--- config.mk ---
export PLATFORM = asap7
export DESIGN_NAME = circular_buffer_reader
export DESIGN_NICKNAME = d
export VERILOG_FILES = /design/src/rtl/circular_buffer_reader_pkg.sv /design/src/rtl/circular_buffer_reader.sv
export SDC_FILE = /design/constraint.sdc
export NUM_CORES = 1
export LEC_CHECK = 0
export BUFFER_PORTS_ARGS = -buffer_cell BUFx2_ASAP7_75t_R
export CAP_MARGIN = 10
export CORE_UTILIZATION = 40
export CORNER = TC
export CTS_CLUSTER_DIAMETER = 5
export DETAILED_ROUTE_END_ITERATION = 10
export PLACE_DENSITY_LB_ADDON = 0.08
export SYNTH_ARGS = -nofsm -noshare
export SYNTH_HDL_FRONTEND = slang
export SYNTH_SLANG_ARGS = --single-unit
--- constraint.sdc ---
# times in ps, capacitances in fF
create_clock -name clk -period 280 [get_ports clk]
set_input_delay 14 -clock clk [delete_from_list [all_inputs] [get_ports clk]]
set_output_delay 14 -clock clk [all_outputs]
set_load 0.5 [all_outputs]
--- src/rtl/circular_buffer_reader_pkg.sv ---
// Shared definitions for the circular-buffer reader: FSM state encodings.
package circular_buffer_reader_pkg;

  // Single-bit FSM state encodings.
  localparam logic [0:0] StFill = 1'b0;  // accumulating words into the pack register
  localparam logic [0:0] StHold = 1'b1;  // packed word presented downstream

  // Lane-index width; at least one bit so PACK==1 still yields a legal vector.
  function automatic int unsigned idx_width(input int unsigned pack);
    return (pack > 1) ? $clog2(pack) : 1;
  endfunction

endpackage

--- src/rtl/circular_buffer_reader.sv ---
// Consumer-side reader: pops fall-through buffer words, packs PACK of them into one wide
// word and offers it on an out_valid/out_ready handshake. Flush emits a partial pack.
module circular_buffer_reader
  import circular_buffer_reader_pkg::*;
#(
  parameter int unsigned DATA_W = 8,
  parameter int unsigned PACK   = 4,
  parameter int unsigned CNT_W  = 3
) (
  input  logic                   clk,
  input  logic                   rst,
  input  logic                   buf_valid,
  input  logic [DATA_W-1:0]      buf_data,
  output logic                   read_en,
  input  logic                   flush,
  output logic                   out_valid,
  input  logic                   out_ready,
  output logic [DATA_W*PACK-1:0] out_data,
  output logic [CNT_W-1:0]       out_cnt
);

  localparam int unsigned IdxW = idx_width(PACK);

  logic [0:0]             state_q, state_d;
  logic [IdxW-1:0]        idx_q, idx_d;
  logic [DATA_W*PACK-1:0] pack_q, pack_d;
  logic [CNT_W-1:0]       cnt_q, cnt_d;
  logic                   pop;

  // Pop request: only with a word present, and in HOLD only when the output drains.
  always_comb begin
    read_en = ~rst & buf_valid & ((state_q == StFill) | out_ready);
    pop     = read_en;
  end

  // Next-state logic for the FSM, lane index, pack register and lane count.
  always_comb begin
    state_d = state_q;
    idx_d   = idx_q;
    pack_d  = pack_q;
    cnt_d   = cnt_q;
    if (state_q == StFill) begin
      if (pop) begin
        for (int k = 0; k < int'(PACK); k++) begin
          if (idx_q == IdxW'(k)) pack_d[k*DATA_W +: DATA_W] = buf_data;
        end
        if (flush || (idx_q == IdxW'(PACK - 1))) begin
          state_d = StHold;
          cnt_d   = CNT_W'(idx_q) + CNT_W'(1);
          idx_d   = '0;
        end else begin
          idx_d = idx_q + IdxW'(1);
        end
      end else if (flush && (idx_q != '0)) begin
        state_d = StHold;
        cnt_d   = CNT_W'(idx_q);
        idx_d   = '0;
      end
    end else if (out_ready) begin
      // Transfer completes; a same-cycle pop starts the next pack in lane 0.
      state_d = StFill;
      pack_d  = '0;
      idx_d   = '0;
      if (pop) begin
        pack_d[DATA_W-1:0] = buf_data;
        if (PACK == 1) begin
          state_d = StHold;
          cnt_d   = CNT_W'(1);
        end else begin
          idx_d = IdxW'(1);
        end
      end
    end
  end

  // State registers with asynchronous active-high reset.
  always_ff @(posedge clk or posedge rst) begin
    if (rst) begin
      state_q <= StFill;
      idx_q   <= '0;
      pack_q  <= '0;
      cnt_q   <= '0;
    end else begin
      state_q <= state_d;
      idx_q   <= idx_d;
      pack_q  <= pack_d;
      cnt_q   <= cnt_d;
    end
  end

  // Registered outputs come straight from state.
  always_comb begin
    out_valid = (state_q == StHold);
    out_data  = pack_q;
    out_cnt   = cnt_q;
  end

endmodule

==> results of run 1 <==
cell usage in the layout (no fill, tap or decap), types with 2 or more instances in the layout:
cell	n
AND4x1	2
BUFx3	7
OA21x2	17
AND2x2	3
AO32x1	9
TIEHIx1	38
DFFASRHQNx1	38
AND3x1	8
INVx2	2
INVx3	2
OR3x1	4
OAI21x1	19
OR4x1	4
INVx1	39
BUFx2	80
NAND2x1	3
AO21x1	13
OR5x1	3
cell usage after synthesis:
cell | number | area (µm²)
INVx1 | 39 | 1.71
DFFASRHQNx1 | 38 | 14.4
OAI21x1 | 19 | 2.22
OA21x2 | 17 | 1.74
AO21x1 | 13 | 1.14
AO32x1 | 9 | 1.05
AND3x1 | 8 | 0.700
OR3x1 | 4 | 0.350
OR4x1 | 4 | 0.408
AND2x2 | 3 | 0.262
BUFx6f | 3 | 0.437
NAND2x1 | 3 | 0.262
OR5x1 | 3 | 0.350
AND4x1 | 2 | 0.204
BUFx12f | 2 | 0.525
INVx2 | 2 | 0.117
AOI21x1 | 1 | 0.117
BUFx2 | 1 | 0.0729
BUFx3 | 1 | 0.0875
BUFx4f | 1 | 0.117
INVx5 | 1 | 0.102
NAND2x2 | 1 | 0.146
NOR2x1 | 1 | 0.0875
NOR2x2 | 1 | 0.146
OA211x2 | 1 | 0.117
OR4x2 | 1 | 0.117
TIEHIx1 | 1 | 0.0437
how the worst max path moves through the flow:
| stage | start | endpoint | slack, ps |
|---|---|---|---|
| floorplan | rst | out_data[0] | 21 |
| global placement | idx_q[0] | out_data[0] | 29 |
| detailed placement | idx_q[0] | out_data[1] | 26 |
| CTS | out_valid | read_en | 8 |
| global route | out_valid | read_en | 5 |
| finish | out_valid | read_en | 14 |
cell families after synthesis:
family	Yosys count	share of synthesized area [%]
buffers and inverters	50	11.7
AND/OR/NAND/NOR	31	11.2
AO/OA/AOI/OAI	60	23.6
other	1	0.162
flip-flops	38	53.3
worst max-delay path, cell delays in order (launching register included):
cell and delay, ps:
DFFASRHQNx1 91, NOR2x2 28, OR3x1 41, INVx2 17, BUFx2 20
per-layer routing:
metal  global-route usage (%)  wire length [µm]  vias to the layer above
M7                          0                 0                        -
M6                          0                 0                        0
M1                          -                 -                      800
M4                       3.17                55                       34
M3                       13.2               276                      126
M5                       2.46                27                        0
M2                       15.9               230                     1176
metrics by stage:
stage / instances / util [%] / total power (µW) / hold slack (ps) / setup WS [ps]
after global routing: 359 / 54.4 / 494 / 4.73 / 5.28
after detailed placement: 324 / 50.3 / 387 / 44.1 / 25.9
after global placement: 324 / 50.3 / 385 / 43.9 / 28.6
final: 359 / 54.4 / 475 / 5.68 / 14.0
after CTS: 356 / 54.0 / 477 / 0.0320 / 8.21
after floorplan: 217 / - / 325 / 20.6 / 21.2
area by class of cell:
cell class / instances / area, µm²
sequential: 38 / 14.4
fill: 393 / 30.1
timing repair buffer: 82 / 6.08
tie: 38 / 1.66
inverter: 42 / 1.92
multi-input combinational: 91 / 9.40
tap: 60 / 1.75
clock buffer: 6 / 0.539
clock inverter: 2 / 0.146
power groups by stage:
stage / Sequential, µW / Clock [µW] / Combinational (µW)
final: 205 / 87.8 / 182
after detailed placement: 211 / 0 / 176
after floorplan: 206 / 0 / 119
after global placement: 211 / 0 / 174
after CTS: 206 / 89.1 / 182
after global routing: 208 / 93.5 / 193
flip-flops by register name, indices dropped and copies added (netlist names):
signal / cells
idx_q: 2
out_data: 32
out_valid: 1
out_cnt: 3
repair_timing:
action,CTS,global route
hold buffers,24,2
endpoints found under the hold margin,49,2
endpoints found under the setup margin,0,1
setup buffers,0,1
resized for setup,0,0
==> summary.md, run 1 <==
| Metric | Value |
|---|---|
| R2r startpoint | idx_q[0] |
| Int Pwr | roughly 310 µW |
| YS warnings | 1 |
| Status | completed |
| Critical path launch point type | flip-flop |
| # diodes | 0 |
| DIE AREA | approximately 100 µm² |
| Avg Cell Area, Syn | 0.150 µm² |
| Port Buf Inserts | 49 |
| First-pass GRT wire length | 906 µm |
| Horiz. Die Dim | ~10 µm |
| IO Count | 50 |
| Hold Path End | idx_q[1] |
| Post-synthesis sequential area ratio | between 50% and 60% |
| CTS tree | built |
| Seq cells post-synth | 38 |
| Initial core utilization | 40.9% |
| Grt total ovfl | 0 |
| CTS Buffer Depth | 2 |
| R2R Path End | out_data[23] |
| DR vias | 2136 |
| Period utilisation layout | 95.0% |
| Max-cap violations | 0 |
| Clock sinks | 38 |
| Measured slew at the worst slew-check pin | 96.1 ps |
| Crit path max fanout | 5 |
| Worst skew pair latency | 54 ps |
| Share of power burned in registers | 43.2% |
| FF-to-FF path depth | 5 |
| First-iteration detailed-routing DRC count | 41 |
| H-tree depth | 2 |
| VDD IR-drop max | ~2.6 mV |
| Net switching power | about 160 µW |
| Post-layout nets | 311 |
| Routability cong. | 0.530 |
| Clock slew at reported path FFs | 36 ps |
| CP arrival | 252 ps |
| Post-Syn Area | 27.0 µm² |
| Min cycle time layout | around 270 ps |
| Slew Limit Fails | 0 |
| F_max | 3.76 GHz |
| Cell Pwr Density | about 13000 nW/µm² |
| Final setup fails | 0 |
| Setup TNS Final | 0 ps |
| Hold Path Origin | out_ready |
| Layout cell share with drive strength beyond 1 | 39.1% |
| Syn Inst Count | 180 |
| DRT antenna net count | 0 |
| Hold WC Path Type | in2reg |
| Total GRT Usage | between 7 and 8% |
| Layout Skew | 5.47 ps |
| Layout area overhead | 32.9% |
| Overall routed net length | 590 µm |
| Unrepaired setup endpoints after global routing | false |
| Final Hold Fails | 0 |
| Post-DP HPWL | roughly 420 µm |
| Slew HR | 70.0% |
| Pin count of the biggest net entering global routing | 25 |
| Number of global-route vias before repair | ~1900 |
| Die height | 10.2 µm |
| Total CTS buffers | 5 |
| Row count | 30 |
| Drt via density | 5.95 |
| Distinct cells, synth | 27 |
| DRC | 0 |
| Core area | 66.0 µm² |
| Req. time, crit path | roughly 270 ps |
| Hold path depth | 5 |
| Clock share of power | 18.5% |
| Kind of critical path | reg2out |
| Drt pass-1 iters | 3 |
| Placed inst area | 33.2 µm² |
| FF-to-FF setup slack | 17 ps |
| Final instance area | around 36 µm² |
| Average wire per cell in the routed design | 1.64 µm |
| Sw Share | 34.3% |
| CTS Root Cell | BUFx2 |
| P_leak | about 0.026 µW |
| CP Capture Type | output port |
| Part of the power in combinational logic | 38.4% |
(Power assumes the default switching activity.)
==> inputs of run 2 (changes only) <==
--- a/config.mk
+++ b/config.mk
@@ -11,7 +11,7 @@
 export CORNER = TC
 export CTS_CLUSTER_DIAMETER = 5
 export DETAILED_ROUTE_END_ITERATION = 10
-export PLACE_DENSITY_LB_ADDON = 0.08
+export PLACE_DENSITY = 0.74
 export SYNTH_ARGS = -nofsm -noshare
 export SYNTH_HDL_FRONTEND = slang
 export SYNTH_SLANG_ARGS = --single-unit
==> constraint.sdc (replaced) <==
# times in ps, capacitances in fF
create_clock -name clk -period 280 [get_ports clk]
set_input_delay 56 -clock clk [delete_from_list [all_inputs] [get_ports clk]]
set_output_delay 56 -clock clk [all_outputs]
set_load 0.5 [all_outputs]
==> run 2 against run 1 <==
Effect of this change: combinational power barely moved; sequential power barely moved; die area did not move; clock power rose by 11%; core utilization fell by 2.5 points; sequential share of layout area rose by 1.9 points; critical endpoint unchanged; largest power group unchanged.
==> summary.md, run 2 (synthesis gave the netlist of run 1 again) <==
| Metric | Value |
|---|---|
| Total CTS buffers | 5 (unchanged) |
| Pre-CTS WS | 28.5 ps (was 25.9 ps) |
| CTS Root Cell | BUFx2 (unchanged) |
| Max Used Layer | M5 (unchanged) |
| Slew Limit Fails | 0 (unchanged) |
| IO Count | 50 (unchanged) |
| Layout area overhead | 26.8% (was 32.9%) |
| Critical path launch point type | flip-flop (unchanged) |
| CTS Buffer Depth | 2 (unchanged) |
| Crit-path slowest cell | DFFASRHQNx1 (unchanged) |
| Cells along the critical path | NOR2x2 > OR3x1 > INVx2 > BUFx3 (was NOR2x2 > OR3x1 > INVx2 > BUFx2) |
| Number of global-route vias before repair | 1841 (was 1907) |
| Final worst slack | 9.15 ps (was 14.0 ps) |
| # diodes | 0 (unchanged) |
| Final instance area | 34.3 µm² (was 35.9 µm²) |
| F_max | 3.69 GHz (was 3.76 GHz) |
| FF-to-FF path depth | 5 (unchanged) |
| Worst skew pair latency | 52 ps (was 54 ps) |
| VDD IR-drop max | 3.07 mV (was 2.64 mV) |
| DRT antenna net count | 0 (unchanged) |
| P_leak | 0.0250 µW (was 0.0263 µW) |
| Setup TNS Final | 0 ps (unchanged) |
| Post-DP HPWL | 406 µm (was 419 µm) |
| Drt via density | 5.89 (was 5.95) |
| Slew HR | 73.2% (was 70.0%) |
| Pin count of the biggest net entering global routing | 30 (was 25) |
| FF-to-FF setup slack | 23 ps (was 17 ps) |
| DIE AREA | 104 µm² (unchanged) |
| R2R Path End | out_data[21] (was out_data[23]) |
| M4 routed WL | 57 µm (was 55 µm) |
| Final setup fails | 0 (unchanged) |
| CP delay by family, top | flip-flops (unchanged) |
| Die height | 10.2 µm (unchanged) |
| Overall routed net length | 521 µm (was 590 µm) |
| Hold WC Path Type | in2async (was in2reg) |
| Grt total ovfl | 0 (unchanged) |
| Max-cap violations | 0 (unchanged) |
| M2 wire length | 186 µm (was 230 µm) |
| Average wire per cell in the routed design | 1.56 µm (was 1.64 µm) |
| Fill cells | 393 (unchanged) |
| Horiz. Die Dim | 10.2 µm (unchanged) |
| Total GRT Usage | 6.57% (was 7.04%) |
| CP arrival | 215 ps (was 252 ps) |
| Most frequent cells in the layout | BUFx2, INVx1, DFFASRHQNx1, TIEHIx1, OAI21x1 (unchanged) |
| Max FFs per register | 32 (unchanged) |
| Min cycle time layout | 271 ps (was 266 ps) |
| CTS tree | built (unchanged) |
| M3 WL | 241 µm (was 276 µm) |
| Routability cong. | 0.529 (was 0.530) |
| Layout cell share with drive strength beyond 1 | 33.9% (was 39.1%) |
| Crit path max fanout | 5 (unchanged) |
| Buf/Inv on CP | 2 (unchanged) |
| Most common cell after layout, fill and taps aside | BUFx2 (unchanged) |
| DRC | 0 (unchanged) |
| Core area | 66.0 µm² (unchanged) |
| R2r startpoint | idx_q[0] (unchanged) |
| Max incr delay on CP | 73 ps (was 91 ps) |
| H-tree depth | 2 (unchanged) |
| Status | completed (unchanged) |
| Layout Skew | 4.53 ps (was 5.47 ps) |
| Row count | 30 (unchanged) |
| Port Buf Inserts | 49 (unchanged) |
| Measured slew at the worst slew-check pin | 85.9 ps (was 96.1 ps) |
| Drt pass-1 iters | 4 (was 3) |
| Post-layout nets | 286 (was 311) |
| Clock slew at reported path FFs | 33 ps (was 36 ps) |
| Period utilisation layout | 96.7% (was 95.0%) |
| Unrepaired setup endpoints after global routing | false (unchanged) |
| First-pass GRT wire length | 850 µm (was 906 µm) |
| DR vias | 1966 (was 2136) |
| CP Capture Type | output port (unchanged) |
| Placed inst area | 33.3 µm² (was 33.2 µm²) |
| Initial core utilization | 40.9% (unchanged) |
| Stages on worst setup path | 4 (unchanged) |
| CP startpoint | out_valid (unchanged) |
| Clock sinks | 38 (unchanged) |
| Kind of critical path | reg2out (unchanged) |
| Req. time, crit path | 224 ps (was 266 ps) |
| Worst setup endpoint | read_en (unchanged) |
| Cell Pwr Density | 14000 nW/µm² (was 13200 nW/µm²) |
| First-iteration detailed-routing DRC count | 46 (was 41) |
| Final Hold Fails | 0 (unchanged) |
run 2: cell count changes in the layout (fill, tap and decap cells not counted), sizes merged:
cell	change
INV	-2
BUF	-23
run 2: cell type report:
class	count	area, µm²	share of cell area (%)
tie cells	38	1.66	4.85
repair buffers	57	4.29	12.5
flip-flops and latches	38	14.4	42.0
clock buffers	8	0.816	2.38
multi-input cells	91	9.40	27.4
well taps	60	1.75	5.11
inverters	42	1.94	5.66
run 2: per-layer routing:
| metal | vias to the layer above | GRT usage (%) |
|---|---|---|
| M1 | 750 | - |
| M2 | 1049 | 13.9 |
| M3 | 127 | 12.5 |
| M4 | 40 | 2.44 |
| M5 | 0 | 3.63 |
| M6 | 0 | 0 |
| M7 | - | 0 |
run 2: timing repair:
| item | CTS | global route |
|---|---|---|
| resized for setup | 0 | 1 |
| hold buffers | 0 | 0 |
| pin swaps | 1 | 1 |
| setup buffers | 2 | 0 |
| setup endpoints to repair | 1 | 1 |
run 2: stage by stage:
step | power, µW | utilization [%] | instances | hold slack, ps
6_report | 481 | 51.9 | 334 | 16.6
3_5_place_dp | 387 | 50.4 | 324 | 57.8
4_1_cts | 485 | 51.9 | 334 | 15.3
3_3_place_gp | 385 | 50.4 | 324 | 57.1
2_1_floorplan | 325 | - | 217 | 54.8
5_1_grt | 500 | 51.9 | 334 | 16.1
run 2: worst min path at each step:
stage | startpoint | endpoint | slack, ps
global placement | out_cnt[2] | out_cnt[2] | 57
CTS | rst | out_valid | 15
floorplan | out_cnt[2] | out_cnt[2] | 55
global route | rst | out_valid | 16
detailed placement | out_cnt[2] | out_cnt[2] | 58
finish | rst | out_data[30] | 17
run 2: worst register-to-register path: cells and delay by family (launching register included):
| kind | cells | stage delay, ps |
|---|---|---|
| AO/OA/AOI/OAI | 2 | 39 |
| buffers and inverters | 2 | 62 |
| flip-flops | 1 | 93 |
| AND/OR/NAND/NOR | 1 | 45 |
run 2: where the power goes:
part	total [µW]	switching (µW)	leakage, µW	internal (µW)
Sequential	204	25.4	0.00581	179
Clock	97.8	49.4	0.000955	48.4
Combinational	179	81.3	0.0182	97.7
Total	481	156	0.0250	325
==> inputs of run 3 (changes only) <==
--- a/config.mk
+++ b/config.mk
@@ -7,11 +7,13 @@
 export LEC_CHECK = 0
 export BUFFER_PORTS_ARGS = -buffer_cell BUFx2_ASAP7_75t_R
 export CAP_MARGIN = 10
+export CELL_PAD_IN_SITES_DETAIL_PLACEMENT = 0
+export CELL_PAD_IN_SITES_GLOBAL_PLACEMENT = 1
 export CORE_UTILIZATION = 40
 export CORNER = TC
 export CTS_CLUSTER_DIAMETER = 5
 export DETAILED_ROUTE_END_ITERATION = 10
-export PLACE_DENSITY = 0.74
+export PLACE_DENSITY = 0.86
 export SYNTH_ARGS = -nofsm -noshare
 export SYNTH_HDL_FRONTEND = slang
 export SYNTH_SLANG_ARGS = --single-unit
==> run 3 against run 2 <==
Effect of this change: non-clock buffer count up 1; sequential share of layout area shrank 0.12 points; fmax is 0.56% higher; register-to-register slack worse by 6 ps; routed wire length is 3.3% higher; global-route usage is 0.12 points higher; worst hold slack got worse by 9.1 ps; critical path depth stayed put; flip-flop and latch count is the same; largest cell class unchanged; highest routed layer unchanged.
==> summary.md, run 3 (synthesis gave the netlist of run 1 again) <==
| Metric | Value |
|---|---|
| Drt pass-1 iters | 4 (unchanged) |
| DRC | 0 (unchanged) |
| Layout Skew | 4.39 ps (was 4.53 ps) |
| Sw Share | 32.7% (was 32.5%) |
| Grt total ovfl | 0 (unchanged) |
| Final hold slack | 7.50 ps (was 16.6 ps) |
| Slew HR | 65.7% (was 73.2%) |
| Core area | 66.0 µm² (unchanged) |
| Clock slew at reported path FFs | 34 ps (was 33 ps) |
| Final setup fails | 0 (unchanged) |
| Post-DP HPWL | 403 µm (was 406 µm) |
| Port Buf Inserts | 49 (unchanged) |
| Net switching power | 158 µW (was 156 µW) |
| Pin count of the biggest net entering global routing | 37 (was 30) |
| Unrepaired setup endpoints after global routing | false (unchanged) |
| Gr busiest metal | M2 (unchanged) |
| CP Capture Type | output port (unchanged) |
| Most common cell after layout, fill and taps aside | BUFx2 (unchanged) |
| Setup TNS Final | 0 ps (unchanged) |
| Area taken by multi-input logic gates | 9.40 µm² (unchanged) |
| Die height | 10.2 µm (unchanged) |
| CTS Buffer Depth | 2 (unchanged) |
| Max FFs per register | 32 (unchanged) |
| Int Pwr | 325 µW (about the same) |
| CTS Root Cell | BUFx2 (unchanged) |
| # diodes | 0 (unchanged) |
| Req. time, crit path | 224 ps (about the same) |
| Drt via density | 5.83 (was 5.89) |
| Part of the power in combinational logic | 37.1% (was 37.2%) |
| Most frequent cells in the layout | BUFx2, DFFASRHQNx1, TIEHIx1, INVx1, OAI21x1 (was BUFx2, INVx1, DFFASRHQNx1, TIEHIx1, OAI21x1) |
| CTS Hold Bufs | 0 (unchanged) |
| Slew Limit Fails | 0 (unchanged) |
| M2 Use GR | 14.3% (was 13.9%) |
| Min cycle time layout | 269 ps (was 271 ps) |
| H-tree depth | 2 (unchanged) |
| Total GRT Usage | 6.69% (was 6.57%) |
| First-pass GRT wire length | 865 µm (was 850 µm) |
| GR Layer Usage M4 | 2.72% (was 2.44%) |
| Final Hold Fails | 0 (unchanged) |
| Total power | 482 µW (was 481 µW) |
| Clock sinks | 38 (unchanged) |
| Cell Pwr Density | 14000 nW/µm² (about the same) |
| Overall routed net length | 538 µm (was 521 µm) |
| DIE AREA | 104 µm² (unchanged) |
| Critical path launch point type | flip-flop (unchanged) |
| Average wire per cell in the routed design | 1.61 µm (was 1.56 µm) |
| CTS tree | built (unchanged) |
| Share of power burned in registers | 42.2% (was 42.4%) |
| Row count | 30 (unchanged) |
| Max-cap violations | 0 (unchanged) |
| M3 Track Usage GR | 12.9% (was 12.5%) |
| IO Count | 50 (unchanged) |
| P_leak | 0.0253 µW (was 0.0250 µW) |
| DR vias | 1948 (was 1966) |
| Kind of critical path | reg2out (unchanged) |
| Number of global-route vias before repair | 1879 (was 1841) |
| Clock share of power | 20.6% (was 20.4%) |
| F_max | 3.71 GHz (was 3.69 GHz) |
| Worst skew pair latency | 52 ps (about the same) |
| Total CTS buffers | 5 (unchanged) |
| Period utilisation layout | 96.2% (was 96.7%) |
| Reg area | 14.4 µm² (unchanged) |
| Crit path max fanout | 3 (was 5) |
| VDD IR-drop max | 2.72 mV (was 3.07 mV) |
| Post-layout nets | 287 (was 286) |
| Horiz. Die Dim | 10.2 µm (unchanged) |
| Non-filler cells, final | 334 (unchanged) |
| Initial core utilization | 40.9% (unchanged) |
| Routability cong. | 0.504 (was 0.529) |
| Cell count after placement | 324 (unchanged) |
| First-iteration detailed-routing DRC count | 135 (was 46) |
| Status | completed (unchanged) |
| CP arrival | 213 ps (was 215 ps) |
| Hold WC Path Type | in2async (unchanged) |
| Layout cell share with drive strength beyond 1 | 34.3% (was 33.9%) |
| Measured slew at the worst slew-check pin | 110 ps (was 85.9 ps) |
| Layout area overhead | 27.2% (was 26.8%) |
| DRT antenna net count | 0 (unchanged) |
| Fill cells | 381 (was 393) |
run 3: cell types whose count changed in the layout (fill, tap and decap cells not counted):
| cell | delta |
|---|---|
| BUFx6f | +1 |
| BUFx10 | +1 |
| INVx2 | +1 |
| BUFx8 | -1 |
| BUFx3 | -1 |
| INVx1 | -1 |
run 3: final timing paths:
path / end / start / slack (ps) / cells past startpoint
worst max-delay path: read_en / out_valid / 11 / 4
worst min-delay path: out_cnt[2] / rst / 8 / 2
worst max register to register: out_data[25] / out_valid / 18 / 6
worst min register to register: out_cnt[2] / out_cnt[2] / 55 / 1
max in group asynchronous: out_data[11] / rst / 185 / 3
min in group clk: out_data[26] / buf_data[2] / 23 / 2
run 3: per-layer routing:
metal  vias up  routed length (µm)
M2        1053                 198
M1         751                   -
M3         109                 251
M4          35                  51
M7           -                   0
M6           0                   0
M5           0                  37
run 3: through the flow:
stage | instance area (µm²) | worst slack [ps] | utilization [%]
after detailed placement | 33.3 | 10.9 | 50.4
final | 34.4 | 10.7 | 52.0
after global placement | 33.3 | 17.2 | 50.4
after CTS | 34.3 | 5.65 | 51.9
after global routing | 34.4 | 4.00 | 52.0
after floorplan | 28.6 | 34.8 | -
run 3: cell type report:
class	instances	share of cell area, %
clock buffer	7	2.25
multi-input combinational	91	27.4
sequential	38	41.9
tie	38	4.84
tap	60	5.09
timing repair buffer	58	12.9
inverter	42	5.69
run 3: power by group through the flow:
stage / Clock (µW) / Combinational (µW) / Sequential (µW)
2_1_floorplan: 0 / 119 / 206
3_3_place_gp: 0 / 174 / 210
3_5_place_dp: 0 / 176 / 211
4_1_cts: 101 / 181 / 204
5_1_grt: 104 / 191 / 206
6_report: 99.4 / 179 / 204
run 3: worst max-delay path: stages, from the launching register on:
cell         delay [ps]
DFFASRHQNx1          74
NOR2x2               16
OR3x1                39
INVx2                13
BUFx2                19
run 3: repair_timing:
item / 4_1_cts / 5_1_grt
setup endpoints to repair: 1 / 5
cloned: 0 / 0
setup buffers: 2 / 1
pin swaps: 1 / 1
gates resized for setup: 0 / 1
